$ cat src/rtl/fft_pkg.sv
`default_nettype none
// +----------------------------------------------------------------------+
// | Module      : fft_pkg                                                |
// | Description : Shared types and constants for the FFT stage           |
// |               scheduler: FSM state encoding, error-flag bit indices  |
// |               and a small width helper.                              |
// | Revision    : 1.0 - initial release                                  |
// +----------------------------------------------------------------------+
package fft_pkg;

    // Scheduler FSM states, explicit 2-bit encoding
    typedef enum logic [1:0] {
        ST_IDLE  = 2'd0,
        ST_LOAD  = 2'd1,
        ST_RUN   = 2'd2,
        ST_DRAIN = 2'd3
    } fft_state_e;

    // Sticky error flag layout
    localparam int c_err_w       = 3;
    localparam int c_err_timeout = 0;
    localparam int c_err_seq     = 1;
    localparam int c_err_overrun = 2;

    // Index width that never collapses to zero bits
    function automatic int clog2_min1(input int value);
        if (value <= 2) begin
            return 1;
        end
        return $clog2(value);
    endfunction

endpackage
`default_nettype wire

$ cat src/rtl/fft_watchdog.sv
`default_nettype none
// +----------------------------------------------------------------------+
// | Module      : fft_watchdog                                           |
// | Description : Progress watchdog. Counts enabled cycles without a     |
// |               kick and flags expiry on the cycle the count would     |
// |               reach TIMEOUT.                                         |
// | Revision    : 1.0 - initial release                                  |
// +----------------------------------------------------------------------+
module fft_watchdog #(
    parameter int TIMEOUT = 64
) (
    input  logic clk,
    input  logic rst,
    input  logic kick,
    input  logic enable,
    output logic expired
);

    localparam int c_cnt_w = $clog2(TIMEOUT + 1);
    localparam logic [c_cnt_w-1:0] c_last = c_cnt_w'(TIMEOUT - 1);

    logic [c_cnt_w-1:0] r_count;

    // Expiry is decided combinationally so the scheduler can react at the
    // same edge the count would hit TIMEOUT; a kick always wins.
    assign expired = enable && !kick && (r_count == c_last);

    // Idle-cycle counter: cleared by progress, by leaving the watched
    // states and after firing
    always_ff @(posedge clk) begin
        if (rst || kick || !enable || expired) begin
            r_count <= '0;
        end else begin
            r_count <= r_count + c_cnt_w'(1);
        end
    end

endmodule
`default_nettype wire

$ cat src/rtl/fft_stage_scheduler.sv
`default_nettype none
// +----------------------------------------------------------------------+
// | Module      : fft_stage_scheduler                                    |
// | Description : Sequences one FFT frame through a chain of pipelined   |
// |               stages: loads N samples, fires one start pulse per     |
// |               stage as the previous one completes, drains N output   |
// |               samples, and guards the whole run with a watchdog.     |
// | Revision    : 1.0 - initial release                                  |
// +----------------------------------------------------------------------+
module fft_stage_scheduler
    import fft_pkg::*;
#(
    parameter int N          = 16,
    parameter int SIZE       = 4,
    parameter int NUM_STAGES = 4,
    parameter int TIMEOUT    = 64
) (
    input  logic                  clk,
    input  logic                  rst,
    input  logic                  start,
    input  logic                  in_valid,
    input  logic [NUM_STAGES-1:0] stage_done,
    input  logic                  out_valid,
    output logic                  in_ready,
    output logic [NUM_STAGES-1:0] stage_start,
    output logic                  busy,
    output logic                  frame_done,
    output logic                  abort,
    output logic [c_err_w-1:0]    err
);

    localparam int c_cnt_w = SIZE + 1;
    localparam int c_idx_w = clog2_min1(NUM_STAGES);
    localparam logic [c_cnt_w-1:0]    c_last_cnt = c_cnt_w'(N - 1);
    localparam logic [c_idx_w-1:0]    c_last_idx = c_idx_w'(NUM_STAGES - 1);
    localparam logic [NUM_STAGES-1:0] c_stage0   = NUM_STAGES'(1);

    // Architectural state
    fft_state_e            r_state;
    logic [c_cnt_w-1:0]    r_in_cnt;
    logic [c_cnt_w-1:0]    r_out_cnt;
    logic [c_idx_w-1:0]    r_idx;
    logic                  r_pending;

    // Registered outputs
    logic                  r_in_ready;
    logic [NUM_STAGES-1:0] r_stage_start;
    logic                  r_busy;
    logic                  r_frame_done;
    logic                  r_abort;
    logic [c_err_w-1:0]    r_err;

    // Next-state values from input events (before watchdog override)
    fft_state_e            w_state_evt;
    logic [c_cnt_w-1:0]    w_in_cnt_next;
    logic [c_cnt_w-1:0]    w_out_cnt_next;
    logic [c_idx_w-1:0]    w_idx_next;
    logic                  w_pending_evt;
    logic [NUM_STAGES-1:0] w_stage_start_next;
    logic                  w_frame_done_next;
    logic [c_err_w-1:0]    w_err_evt;

    // Final next-state values
    fft_state_e            w_state_next;
    logic                  w_pending_next;
    logic [c_err_w-1:0]    w_err_set;

    logic [NUM_STAGES-1:0] w_expect;
    logic                  w_done_hit;
    logic                  w_done_stray;
    logic                  w_kick;
    logic                  w_wd_enable;
    logic                  w_wd_expired;

    // Only the completion of the currently running stage advances the
    // chain; anything else on stage_done is a sequencing fault.
    assign w_expect     = c_stage0 << r_idx;
    assign w_done_hit   = (r_state == ST_RUN) && (|(stage_done & w_expect));
    assign w_done_stray = (r_state == ST_RUN) ? (|(stage_done & ~w_expect))
                                              : (|stage_done);

    // Event-driven next state, counters, pulses and error sources
    always_comb begin
        w_state_evt        = r_state;
        w_in_cnt_next      = r_in_cnt;
        w_out_cnt_next     = r_out_cnt;
        w_idx_next         = r_idx;
        w_pending_evt      = r_pending;
        w_stage_start_next = '0;
        w_frame_done_next  = 1'b0;
        w_err_evt          = '0;
        w_err_evt[c_err_seq] = w_done_stray;

        // A request while busy is remembered once; a second one is lost
        if (start && (r_state != ST_IDLE)) begin
            if (r_pending) begin
                w_err_evt[c_err_overrun] = 1'b1;
            end else begin
                w_pending_evt = 1'b1;
            end
        end

        case (r_state)
            ST_IDLE: begin
                if (start || r_pending) begin
                    w_state_evt   = ST_LOAD;
                    w_in_cnt_next = '0;
                    w_pending_evt = 1'b0;
                end
            end
            ST_LOAD: begin
                if (in_valid) begin
                    if (r_in_cnt == c_last_cnt) begin
                        w_state_evt        = ST_RUN;
                        w_in_cnt_next      = '0;
                        w_idx_next         = '0;
                        w_stage_start_next = c_stage0;
                    end else begin
                        w_in_cnt_next = r_in_cnt + c_cnt_w'(1);
                    end
                end
            end
            ST_RUN: begin
                if (w_done_hit) begin
                    if (r_idx == c_last_idx) begin
                        w_state_evt    = ST_DRAIN;
                        w_out_cnt_next = '0;
                    end else begin
                        w_idx_next         = r_idx + c_idx_w'(1);
                        w_stage_start_next = w_expect << 1;
                    end
                end
            end
            ST_DRAIN: begin
                if (out_valid) begin
                    if (r_out_cnt == c_last_cnt) begin
                        w_frame_done_next = 1'b1;
                        w_out_cnt_next    = '0;
                        // A request arriving with the last sample counts
                        // as pending, so the next frame follows directly
                        if (w_pending_evt) begin
                            w_state_evt   = ST_LOAD;
                            w_in_cnt_next = '0;
                            w_pending_evt = 1'b0;
                        end else begin
                            w_state_evt = ST_IDLE;
                        end
                    end else begin
                        w_out_cnt_next = r_out_cnt + c_cnt_w'(1);
                    end
                end
            end
            default: begin
                w_state_evt = ST_IDLE;
            end
        endcase
    end

    // Any sample or stage activity, or a state change, counts as progress
    assign w_kick      = in_valid | (|stage_done) | out_valid | (w_state_evt != r_state);
    assign w_wd_enable = (r_state == ST_RUN) || (r_state == ST_DRAIN);

    fft_watchdog #(
        .TIMEOUT (TIMEOUT)
    ) u_watchdog (
        .clk     (clk),
        .rst     (rst),
        .kick    (w_kick),
        .enable  (w_wd_enable),
        .expired (w_wd_expired)
    );

    // Watchdog expiry overrides the event path and abandons the frame
    always_comb begin
        w_state_next   = w_state_evt;
        w_pending_next = w_pending_evt;
        w_err_set      = w_err_evt;
        if (w_wd_expired) begin
            w_state_next             = ST_IDLE;
            w_pending_next           = 1'b0;
            w_err_set[c_err_timeout] = 1'b1;
        end
    end

    // FSM state and counter registers
    always_ff @(posedge clk) begin
        if (rst) begin
            r_state   <= ST_IDLE;
            r_in_cnt  <= '0;
            r_out_cnt <= '0;
            r_idx     <= '0;
            r_pending <= 1'b0;
        end else begin
            r_state   <= w_state_next;
            r_in_cnt  <= w_in_cnt_next;
            r_out_cnt <= w_out_cnt_next;
            r_idx     <= w_idx_next;
            r_pending <= w_pending_next;
        end
    end

    // Output registers; status outputs track the state being entered
    always_ff @(posedge clk) begin
        if (rst) begin
            r_in_ready    <= 1'b0;
            r_stage_start <= '0;
            r_busy        <= 1'b0;
            r_frame_done  <= 1'b0;
            r_abort       <= 1'b0;
            r_err         <= '0;
        end else begin
            r_in_ready    <= (w_state_next == ST_LOAD);
            r_stage_start <= w_stage_start_next;
            r_busy        <= (w_state_next != ST_IDLE);
            r_frame_done  <= w_frame_done_next;
            r_abort       <= w_wd_expired;
            r_err         <= r_err | w_err_set;
        end
    end

    assign in_ready    = r_in_ready;
    assign stage_start = r_stage_start;
    assign busy        = r_busy;
    assign frame_done  = r_frame_done;
    assign abort       = r_abort;
    assign err         = r_err;

endmodule
`default_nettype wire

$ cat config.mk
export PLATFORM = asap7
export DESIGN_NAME = fft_stage_scheduler
export DESIGN_NICKNAME = d
export VERILOG_FILES = /design/src/rtl/fft_pkg.sv /design/src/rtl/fft_watchdog.sv /design/src/rtl/fft_stage_scheduler.sv
export SDC_FILE = /design/constraint.sdc
export NUM_CORES = 1
export LEC_CHECK = 0
export ABC_AREA = 1
export BUFFER_PORTS_ARGS = -buffer_cell BUFx3_ASAP7_75t_R
export CORE_UTILIZATION = 50
export CORNER = BC
export DETAILED_ROUTE_END_ITERATION = 8
export GPL_TIMING_DRIVEN = 0
export PLACE_DENSITY_LB_ADDON = 0.12
export SYNTH_ARGS = -nofsm -noshare
export SYNTH_HDL_FRONTEND = slang
export SYNTH_SLANG_ARGS = --single-unit
$ cat constraint.sdc
# times in ps, capacitances in fF
create_clock -name clk -period 475 [get_ports clk]
set_input_delay 23.75 -clock clk [delete_from_list [all_inputs] [get_ports clk]]
set_output_delay 23.75 -clock clk [all_outputs]
set_load 2 [all_outputs]
* Yosys cells after proc, flatten, opt, wreduce, memory -nomap -nowiden
Cells that the tools add are included.
** Storage, ports and cells
- Register bits after elaboration :: 33
- Input port bits :: 9
- Output and inout port bits :: 11
- Logic and storage cells :: 111
** Operators by class
- Add/subtract/negate cells :: 4
- Equal/unequal tests :: 18
- Shift-type cells :: 1
- Multiplexer cells :: 42
- Bitwise operators :: 9
- Reductions and logical operators :: 25
** Operators with widths (count)
- 5-bit two-way mux :: 10
- 2-bit two-way mux :: 12
- 5-bit one-hot mux with 3 select lines :: 1
- 2-bit inequality test (second input constant) :: 7
- 1-bit two-way mux :: 12
- 4-bit OR reduction :: 3
- 5-bit by 1-bit adder with 5-bit output (second input constant) :: 2
- 5-bit by 4-bit == test with 1-bit output (second input constant) :: 2
- 5-bit one-hot mux with 2 select lines :: 1
- 4-bit bitwise AND :: 2
- 4-bit two-way mux :: 2
- 2-bit one-hot mux with 4 select lines :: 1
- 4-bit one-hot mux with 2 select lines :: 1
- 2-bit nonzero test :: 4
- 7-bit by 1-bit adder with 7-bit output (second input constant) :: 1
- 7-bit by 6-bit == test with 1-bit output (second input constant) :: 1
- 2-bit == test (second input constant) :: 3
- 6-bit AND reduction :: 1
- 1-bit logical OR :: 5
- 5-bit AND reduction :: 1
- 2-bit by 1-bit == test with 1-bit output (second input constant) :: 2
- 1-bit logical AND :: 4
- 2-bit by 1-bit inequality test with 1-bit output (second input constant) :: 2
- 4-bit inverter :: 1
- other kinds (14) :: 18

* Logic depth before layout (Yosys ltp)
Gate-level depths: netlist of the first run.
- Depth in word-level cells :: 14
- Depth in mapped cells :: 9
- Mapped depth without buffers :: 8

* Cells and area by module
Synthesis of the first run repeated with hierarchy kept, for this count alone.
** Unflattened totals
- Cells, all modules :: 230
- Area, all modules :: 28.358 um^2
** Modules (own cells, without submodules)
- fft_stage_scheduler :: times used 1, cells each 190, area each 23.182 um^2, seq. area each 7.582 um^2
- fft_watchdog :: times used 1, cells each 40, area each 5.176 um^2, seq. area each 2.041 um^2

* Worst setup path after synthesis of the first run
Ideal clock, no wire load.
- Kind :: reg-to-reg
- Start point :: reg r_state[1]
- End point :: reg r_out_cnt[4]
- Setup time :: 15.4 ps
- Arrival :: 154.0 ps
- Required time :: 459.6 ps
- Slack :: 305.6 ps
- Cell stages (with the launch flop) :: 9
- Buffers on the path :: 1
- Period minus slack after synthesis :: 169.4 ps
- Cell sequence :: DFFHQNx1 BUFx6f INVx6 NAND2x2 NOR2x2 NOR2x2 AOI21x1 AO21x2 NOR2x1
** On the way
- Cells in the longest elaborated chain, start to end :: 4
- Elaborated cells between the ends (all ways) :: 9
- Classes of those cells :: eq/ne: 5; mux: 1; reduce/logical: 3
** RTL lines
- from (decl) :: RTL line fft_stage_scheduler.sv:39 : fft_state_e r_state;
- from (signal assigned) :: RTL line fft_stage_scheduler.sv:194 : r_state <= w_state_next;
- 2-bit == test :: RTL line fft_stage_scheduler.sv:78, fft_stage_scheduler.sv:103
- 1-bit logical AND :: RTL line fft_stage_scheduler.sv:78 : assign w_done_hit = (r_state == ST_RUN) && (|(stage_done & w_expect));
- 2-bit inequality test (no source line)
- 4-bit AND reduction (no source line)
- to (signal assigned) :: RTL line fft_stage_scheduler.sv:196 : r_out_cnt <= w_out_cnt_next;
- to (decl) :: RTL line fft_stage_scheduler.sv:41 : logic [c_cnt_w-1:0] r_out_cnt;
Parallel ways exist; a longest one is shown, timed or not.
A chain may end at the register's enable or synchronous reset.

* Final worst setup path of the first run
Same ends and word-level chain as after synthesis.

==> out/metrics.cfg, run 1 <==
[placement]
dp_slack_ps = 295.9
numPortBuffers = 19
gp_congestion = 0.5233
dp_hpwl_um = 304.9

[layout]
nets = 253
final_layout_size_suffix_gt1_share_pct = 26.53
synthToLayoutAreaGrowth_pct = 16.38
diodes = 0

[pwr]
leakagePower_nw = 19.93
total_power_mw = 0.2363
p_per_area_mw_per_mm2 = 7480
peakVddDrop_uv = 1742

[cts]
cts_root_buf = BUFx2
htreeDepth = 2
cts_hold_buf = 0
numCtsBuffers = 5
cts-resized-gates = 0
postCtsSetupRepairBufs = 0
clock_path_buffers = 2
cts_tree = done
cts_sinks = 33
clk_latency_ps = 39
clkTransAtPathRegs_ps = 25

[setup_path]
cpMaxStageDelayCell = DFFHQNx1
path_buf_inv = 2
worst-path-max-fanout = 8
r2r_slack_ps = 297
crit_family = simple AND/OR/NAND/NOR gates
cp-start-kind = flip-flop
r2r_start = r_state[1]
cp.arrival_ps = 208
path_cells = BUFx6f > INVx6 > NAND2x2 > NOR2x2 > NOR2x2 > AOI21x1 > AO21x2 > NOR2x1
rr_worst_depth = 8
end_kind = flip-flop
max_stage_delay_ps = 42
crit_top_cell = NOR2x2
rr_endpoint = r_out_cnt[4]
critPathRequiredTime_ps = 505
worst-setup-path-type = reg -> reg

[synth]
yosysSeqAreaShare_pct = 35.45
syn-num-nets = 227
yosysTopAreaCellShare_pct = 35.45
yosysTopAreaCell = DFFHQNx1
ys_types = 29
synth_cells = 218
avgSynthCellArea_um2 = 0.1245
synth-seq-cells = 33
yosysWarnings = 1
synth_area_leaders = DFFHQNx1 35%, NOR2x1 8.4%, NAND2x1 6.8%, INVx1 5.6%, AOI21x1 5.6%
syn_area_um2 = 27.15

[sta]
relSlewSlack_pct = 83.49
hold_viol = 0
rsz0062_at_grt = no
fin_crit_ps = 178.2
slew_violations = 0
hold_slack_ps = 6.501
timing.setup.tns_ps = 0
worstMarginPinSlew_ps = 52.83
fmax_ghz = 5.611
fin_crit_sh_pct = 37.52
setup_viol = 0
clock-skew-final_ps = 3.647
postLayoutSetupSlackWorst_ps = 296.8

[outcome]
status = completed

[global_route]
grt_pass1_vias = 1626
grt_pass1_wl_um = 670
overflow = 0
grt_max_degree = 12
track_usage_pct = 5.905

[route]
viasPerCell = 5.694
drc = 0
vias = 1691
postRouteWirelength_um = 387
postRouteAntennaNets = 0
drtIter0Drc = 18
wl_per_cell_um = 1.303
first_pass_iters = 4

[worst_hold_path]
hold_class = in -> reg
whs_endpoint = u_watchdog.r_count[0]
hp-start = rst
whs_path_depth = 3

[die]
die_h_um = 9.368
io-pin-count = 20
die_w_um = 9.368
dieArea_um2 = 87.76
initial_utilization_pct = 53.05
core_um2 = 51.18
rows = 26

[run]
maxCapViolCount = 0

==> Yosys cell counts <==
| cell type | count |
|---|---|
| INVx1 | 35 |
| XNOR2x2 | 3 |
| NAND3x1 | 9 |
| DFFHQNx1 | 33 |
| INVx2 | 2 |
| AO21x2 | 1 |
| BUFx6f | 4 |
| AOI21x1 | 13 |
| AO21x1 | 13 |
| NAND2x2 | 1 |
| OR4x1 | 1 |
| INVx6 | 1 |
| OR2x2 | 1 |
| OA21x2 | 6 |
| BUFx2 | 1 |
| NOR3x1 | 3 |
| OR3x1 | 1 |
| NOR2x1 | 26 |
| INVx3 | 2 |
| OAI21x1 | 13 |
| AND5x1 | 1 |
| AND4x1 | 5 |
| AND2x4 | 1 |
| NAND2x1 | 21 |
| XOR2x2 | 2 |
| NOR2x2 | 5 |
| AOI211x1 | 1 |
| AND3x1 | 5 |
| AND2x2 | 8 |
==> metal layers <==
layer	global-route usage (%)	routed length, um	up-vias
M1	-	-	741
M2	13.52	175	899
M3	11.09	179	39
M4	2.157	20	12
M5	2.056	11	0
M6	0	0	0
M7	0	0	-
==> cell type report <==
class	instances	area [um2]
repair buffers	19	1.662
flip-flops and latches	33	9.623
multi-input cells	140	14.96
clock buffers	8	1.268
well taps	52	1.516
plain buffers	5	0.6561
fillers	289	19.58
inverters	40	1.910
==> cell usage in the layout, fill, tap and decap left out, types with 2 or more instances in the layout <==
cell type / n
AND4x1: 5
OA21x2: 6
BUFx3: 19
NOR2x2: 5
INVx2: 2
AO21x1: 13
BUFx2: 6
XNOR2x2: 3
AND2x2: 8
BUFx12: 2
NOR2x1: 26
BUFx6f: 4
XOR2x2: 2
OAI21x1: 13
DFFHQNx1: 33
AND3x1: 5
NOR3x1: 3
INVx1: 35
NAND2x1: 21
AOI21x1: 13
NAND3x1: 9
INVx3: 2
==> state kept, by name, summed over array words and instances (netlist names) <==
register,count
u_watchdog.r_count,7
r_in_cnt,5
r_out_cnt,5
stage_start,4
err,3
r_idx,2
r_state,2
abort,1
busy,1
frame_done,1
in_ready,1
r_pending,1
==> tightest hold or removal path, cell delays in order <==
cell and delay, ps:
BUFx3 12, AOI21x1 10, AND3x1 12
==> cell families after synthesis <==
family	after synthesis	synth area share, %
compound gates	47	18.64
xor+xnor	5	2.954
buf+inv	45	9.452
flops	33	35.45
simple gates	88	33.51
==> power breakdown <==
group / switching (mW) / internal [mW]
sequential: 0.000852 / 0.106
clock: 0.0382 / 0.0704
combinational: 0.0124 / 0.00894
total: 0.0514 / 0.185
==> through the flow <==
step / area [um2] / std cells / util (%)
after floorplan: 27.15 / 218 / -
after global placement: 30.33 / 289 / 59.26
after detailed placement: 30.33 / 289 / 59.26
after CTS: 31.59 / 297 / 61.74
after global routing: 31.59 / 297 / 61.74
final: 31.59 / 297 / 61.74
==> how the worst max path moves through the flow <==
| stage | slack (ps) | end | cells past startpoint | start |
|---|---|---|---|---|
| 6_report | 297 | r_out_cnt[4] | 8 | r_state[1] |
| 5_1_grt | 287 | r_out_cnt[4] | 8 | r_state[1] |
| 4_1_cts | 297 | r_out_cnt[4] | 8 | r_state[1] |
| 3_5_place_dp | 296 | r_out_cnt[3] | 8 | r_state[1] |
| 3_3_place_gp | 296 | r_out_cnt[4] | 8 | r_state[1] |
| 2_1_floorplan | 306 | r_out_cnt[4] | 8 | r_state[1] |
(Power assumes the default switching activity.)
==> run 2: changes to the inputs <==
- clock period: 475 -> 170 ps (I/O delays scaled with it)
==> run 2 against run 1 <==
Maximum frequency is 4.7% higher. Utilization is 3.8 points higher. Final area increased by 6.2%. Largest cell class unchanged. Sequential cell count did not move. Largest power group unchanged. Sequential share of layout area decreased by 1.8 points. Critical path depth up 1. Worst hold slack worse by 3.6 ps. The flow now finishes with violations (negative setup slack). Combinational power increased to 3.1 times the previous value.
==> out/metrics.cfg, run 2 (synthesized netlist as in run 1, its figures left out) <==
[outcome]
status = complete, but fails checks  ; was completed
failed_checks = negative setup slack

[cts]
htreeDepth = 2  ; unchanged
clock_path_buffers = 2  ; unchanged
clkTransAtPathRegs_ps = 26  ; was 25 ps
cts_tree = done  ; unchanged
cts_root_buf = BUFx2  ; unchanged
numCtsBuffers = 5  ; unchanged
cts_sinks = 33  ; unchanged
clk_latency_ps = 39  ; about the same

[worst_hold_path]
whs_path_depth = 4  ; was 3
hold_class = in -> reg  ; unchanged

[global_route]
grtUsagem3_pct = 11.63  ; was 11.09%
busiest_layer = M2  ; unchanged
grt_pass1_vias = 1703  ; was 1626
overflow = 0  ; unchanged
grt_max_degree = 12  ; unchanged
use_m2_pct = 13.53  ; was 13.52%
track_usage_pct = 6.054  ; was 5.905%
grt_pass1_wl_um = 688  ; was 670 um
use_m4_pct = 2.250  ; was 2.157%

[die]
die_h_um = 9.368  ; unchanged
core_um2 = 51.18  ; unchanged
dieArea_um2 = 87.76  ; unchanged
io-pin-count = 20  ; unchanged
die_w_um = 9.368  ; unchanged
initial_utilization_pct = 53.05  ; unchanged
rows = 26  ; unchanged

[sta]
fin_crit_sh_pct = 100.1  ; was 37.52%
postLayoutSetupSlackWorst_ps = -0.1851  ; was 296.8 ps
hold_viol = 0  ; unchanged
slew_violations = 0  ; unchanged
setup_viol = 1  ; was 0
hold_slack_ps = 2.948  ; was 6.501 ps
timing.setup.tns_ps = -0.1851  ; was 0 ps
clock-skew-final_ps = 3.529  ; was 3.647 ps
worstMarginPinSlew_ps = 53.25  ; was 52.83 ps
rsz0062_at_grt = yes  ; was no
fmax_ghz = 5.876  ; was 5.611 GHz
fin_crit_ps = 170.2  ; was 178.2 ps
relSlewSlack_pct = 83.36  ; was 83.49%

[setup_path]
critPathRequiredTime_ps = 198  ; was 505 ps
cp.arrival_ps = 198  ; was 208 ps
cp-start-kind = flip-flop  ; unchanged
worst-path-max-fanout = 8  ; unchanged
worst-setup-path-type = reg -> reg  ; unchanged
end_kind = flip-flop  ; unchanged
rr_worst_depth = 9  ; was 8

[layout]
postLayoutCoreUtil_pct = 65.56  ; was 61.74%
mostFrequentLayoutCells = 35 x BUFx3, 34 x INVx1, 33 x DFFHQNx1  ; was 35 x INVx1, 33 x DFFHQNx1, 26 x NOR2x1
fillers = 294  ; was 289
final_layout_size_suffix_gt1_share_pct = 33.58  ; was 26.53%
diodes = 0  ; unchanged
largest_register = u_watchdog.r_count  ; unchanged
reg_top3 = u_watchdog.r_count: 7 flops, r_in_cnt: 5 flops, r_out_cnt: 5 flops  ; unchanged
final_common_cell = BUFx3  ; was INVx1
final_cell_area_um2 = 33.55  ; was 31.59 um2
largest_register_ffs = 7  ; unchanged
nets = 273  ; was 253
synthToLayoutAreaGrowth_pct = 23.58  ; was 16.38%

[run]
maxCapViolCount = 0  ; unchanged

[pwr]
p_per_area_mw_per_mm2 = 19940  ; was 7480 mW/mm2
p_int_mw = 0.5216  ; was 0.1849 mW
pwr-share-clk_pct = 45.6  ; was 45.9%
p_comb_share_pct = 9.9  ; was 9.0%
switching_share_pct = 22.02  ; was 21.75%
p_switching_mw = 0.1473  ; was 0.05141 mW
total_power_mw = 0.6689  ; was 0.2363 mW
peakVddDrop_uv = 4871  ; was 1742 uV
seqPwrFrac_pct = 44.5  ; was 45.0%
leakagePower_nw = 22.44  ; was 19.93 nW

[placement]
dp_hpwl_um = 304.9  ; unchanged
numPortBuffers = 19  ; unchanged
gp_congestion = 0.5233  ; unchanged
dpl_cell_area_um2 = 30.33  ; unchanged

[route]
first_pass_iters = 4  ; unchanged
vias = 1824  ; was 1691
postRouteAntennaNets = 0  ; unchanged
viasPerCell = 5.754  ; was 5.694
drc = 0  ; unchanged
drtIter0Drc = 18  ; unchanged
postRouteWirelength_um = 414  ; was 387 um
wl_per_cell_um = 1.306  ; was 1.303 um

run 2: final timing paths:
check | startpoint | endpoint | slack [ps]
worst min-delay path | in_valid | r_in_cnt[0] | 3
worst max-delay path | r_idx[0] | in_ready | -0.2
worst max register to register | r_idx[0] | in_ready | -0.2
worst min register to register | r_in_cnt[4] | r_in_cnt[4] | 38
run 2: final cells by class:
type | count | area [um2] | area share, %
repair buffers | 39 | 3.397 | 10.13
flip-flops and latches | 33 | 9.623 | 28.68
plain buffers | 5 | 0.6561 | 1.956
well taps | 52 | 1.516 | 4.520
inverters | 40 | 1.954 | 5.824
clock buffers | 8 | 1.268 | 3.781
multi-input cells | 140 | 15.13 | 45.11
run 2: critical path: stages (launching register included):
cell	delay, ps
DFFHQNx1	41
BUFx6f	19
NOR2x2	11
NAND2x1	8
NAND2x1	16
BUFx3	16
OAI21x1	8
NAND2x1	10
NOR2x1	16
NOR3x1	12
run 2: timing repair:
item,CTS,global route
endpoints found under the hold margin,8,0
pin swaps,4,9
setup endpoints to repair,11,15
hold buffers,3,0
resized for setup,2,5
setup buffers,10,7
run 2: power groups by stage:
stage	Clock, mW	Combinational [mW]	Sequential (mW)
2_1_floorplan	0	0.0434	0.309
3_3_place_gp	0	0.0598	0.309
3_5_place_dp	0	0.0598	0.309
4_1_cts	0.307	0.0644	0.297
5_1_grt	0.317	0.0692	0.298
6_report	0.305	0.0664	0.297
run 2: per-stage QoR:
step	setup WS, ps	std cells
after floorplan	0.6310	218
after global placement	-8.600	289
after detailed placement	-9.129	289
after CTS	-0.3628	310
after global routing	-7.256	317
final	-0.1851	317
run 2: metal layers:
layer	routed length (um)	vias up
M7	0	-
M6	0	0
M5	12	0
M4	27	16
M3	199	60
M2	174	967
M1	-	781
==> run 3: changes to the inputs <==
- CORE_ASPECT_RATIO: not set -> 1.2
==> run 3 against run 2 <==
Register-to-register slack hardly changed. Global-route usage is essentially flat. Die area rose by 0.14%. Power down 14%. Count of clock-buffer cells in the layout unchanged. Clock skew shrank 0.30 ps. The flow now finishes without violations. Utilization shrank 2.4 points. Largest cell class unchanged. Sequential cell count stayed put. Wire length fell by 3.1%. Non-clock buffer count is 3 lower.
==> out/metrics.cfg, run 3 (synthesized netlist as in run 1, its figures left out) <==
[outcome]
status = completed  ; was complete, but fails checks

[pwr]
total_power_mw = 0.5730  ; was 0.6689 mW
leakagePower_nw = 21.72  ; was 22.44 nW
peakVddDrop_uv = 3808  ; was 4871 uV
p_per_area_mw_per_mm2 = 17310  ; was 19940 mW/mm2

[cts]
cts_tree = done  ; unchanged
cts_sinks = 33  ; unchanged
numCtsBuffers = 5  ; unchanged
clk_latency_ps = 38  ; was 39 ps
clock_path_buffers = 2  ; unchanged
clkTransAtPathRegs_ps = 24  ; was 26 ps
htreeDepth = 2  ; unchanged
cts_root_buf = BUFx2  ; unchanged

[route]
drc = 0  ; unchanged
first_pass_iters = 2  ; was 4
postRouteWirelength_um = 401  ; was 414 um
viasPerCell = 5.559  ; was 5.754
wl_per_cell_um = 1.253  ; was 1.306 um
drtIter0Drc = 24  ; was 18
postRouteAntennaNets = 0  ; unchanged
vias = 1779  ; was 1824

[layout]
mostFrequentLayoutCells = 34 x INVx1, 33 x DFFHQNx1, 32 x BUFx3  ; was 35 x BUFx3, 34 x INVx1, 33 x DFFHQNx1
register_area_um2 = 9.623  ; unchanged
reg_top3 = u_watchdog.r_count: 7 flops, r_in_cnt: 5 flops, r_out_cnt: 5 flops  ; unchanged
largest_register = u_watchdog.r_count  ; unchanged
final_common_cell = INVx1  ; was BUFx3
final_layout_size_suffix_gt1_share_pct = 33.21  ; was 33.58%
multi_input_area_um2 = 15.19  ; was 15.13 um2
nets = 270  ; was 273
synthToLayoutAreaGrowth_pct = 21.91  ; was 23.58%
fillers = 307  ; was 294
largest_register_ffs = 7  ; unchanged
diodes = 0  ; unchanged

[sta]
hold_slack_ps = 3.878  ; was 2.948 ps
hold_viol = 0  ; unchanged
setup_viol = 0  ; was 1
slew_violations = 0  ; unchanged
rsz0062_at_grt = yes  ; unchanged
fin_crit_ps = 169.0  ; was 170.2 ps
fin_crit_sh_pct = 99.41  ; was 100.1%
fmax_ghz = 5.918  ; was 5.876 GHz
relSlewSlack_pct = 83.54  ; was 83.36%
worstMarginPinSlew_ps = 52.67  ; was 53.25 ps
clock-skew-final_ps = 3.232  ; was 3.529 ps

[worst_hold_path]
whs_path_depth = 5  ; was 4
hp-start = rst  ; was in_valid
whs_endpoint = busy  ; was r_in_cnt[0]
hold_class = in -> reg  ; unchanged

[setup_path]
worst-setup-path-type = reg -> reg  ; unchanged
cpMaxStageDelayCell = DFFHQNx1  ; unchanged
cp-start-kind = flip-flop  ; unchanged
rr_worst_depth = 8  ; was 9
max_stage_delay_ps = 42  ; was 41 ps
worst-path-max-fanout = 6  ; was 8
r2r_slack_ps = 1  ; was -0.2 ps
r2r_start = r_state[1]  ; was r_idx[0]
path_cells = BUFx6f > INVx6 > NAND2x2 > NOR2x2 > NOR2x2 > AOI21x1 > AO21x2 > NOR2x1  ; was BUFx6f > NOR2x2 > NAND2x1 > NAND2x1 > BUFx3 > OAI21x1 > NAND2x1 > NOR2x1 > NOR3x1
rr_endpoint = r_out_cnt[4]  ; was in_ready
critPathRequiredTime_ps = 200  ; was 198 ps
end_kind = flip-flop  ; unchanged
cp.arrival_ps = 199  ; was 198 ps
crit_top_cell = NOR2x2  ; was NAND2x1

[placement]
gp_congestion = 0.5106  ; was 0.5233
numPortBuffers = 19  ; unchanged
dp_hpwl_um = 307.7  ; was 304.9 um

[global_route]
grt_pass1_vias = 1686  ; was 1703
grt_max_degree = 11  ; was 12
track_usage_pct = 6.091  ; was 6.054%
overflow = 0  ; unchanged
grt_pass1_wl_um = 697  ; was 688 um

[die]
dieArea_um2 = 87.88  ; was 87.76 um2
initial_utilization_pct = 51.78  ; was 53.05%
io-pin-count = 20  ; unchanged
die_w_um = 8.726  ; was 9.368 um
core_um2 = 52.43  ; was 51.18 um2
rows = 29  ; was 26
die_h_um = 10.07  ; was 9.368 um

[run]
maxCapViolCount = 0  ; unchanged

## run 3: cell count changes in the layout (fill, tap and decap cells not counted)
| cell | delta |
|---|---|
| BUFx3 | -3 |
| BUFx12 | -1 |
| BUFx24 | -1 |
| BUFx4f | +1 |
| BUFx6f | +1 |
| INVx3 | +1 |
| INVx4 | -1 |
| NOR2x1 | -1 |
| NOR2x2 | +1 |
## run 3: how the worst max path moves through the flow
stage,from,endpoint,slack [ps]
CTS,r_idx[0],busy,0.2
finish,r_state[1],r_out_cnt[4],1
detailed placement,r_state[1],r_out_cnt[4],-10
global route,r_state[1],r_out_cnt[4],-5
global placement,r_state[1],r_out_cnt[4],-9
floorplan,r_state[1],r_out_cnt[4],0.6
## run 3: stage by stage
stage,util [%],std cells,setup WS [ps],instance area [um2],TNS [ps]
global placement,58.18,295,-8.679,30.50,-54.33
detailed placement,58.18,295,-9.649,30.50,-62.59
floorplan,-,218,0.6310,27.15,0
finish,63.13,320,1.010,33.10,0
CTS,62.07,315,0.2477,32.54,0
global route,63.13,320,-4.618,33.10,-33.13
## run 3: power breakdown
group          switching, mW  internal, mW  leakage, nW
Sequential           0.00232         0.295         5.40
Combinational         0.0365        0.0293         15.7
Clock                  0.103         0.107        0.620
Total                  0.141         0.432         21.7
## run 3: critical path: cells and delay by family, from the launching register on
kind / cells / cell delay (ps)
flops: 1 / 42
compound gates: 2 / 43
buf+inv: 2 / 24
simple gates: 4 / 48
## run 3: what timing repair did
| action | CTS | global route |
|---|---|---|
| hold buffers | 3 | 0 |
| setup buffers | 9 | 5 |
| hold endpoints to repair | 7 | 0 |
| resized for setup | 4 | 2 |
| pin swaps | 9 | 11 |
| setup endpoints to repair | 10 | 21 |
## run 3: final cells by class
cell class | count | area share, %
flip-flops and latches | 33 | 29.07
inverters | 40 | 5.859
clock buffers | 8 | 2.511
well taps | 58 | 5.110
multi-input cells | 140 | 45.90
repair buffers | 36 | 9.559
plain buffers | 5 | 1.982
## run 3: per-layer routing
layer | vias to the layer above | global-route usage (%) | share of wire [%] | wire length (um)
M7 | - | 0 | 0 | 0
M6 | 0 | 0 | 0 | 0
M5 | 0 | 2.167 | 2.7 | 11
M4 | 11 | 2.277 | 7.2 | 29
M3 | 61 | 12.58 | 50 | 200
M2 | 932 | 12.56 | 40 | 159
M1 | 775 | - | - | -
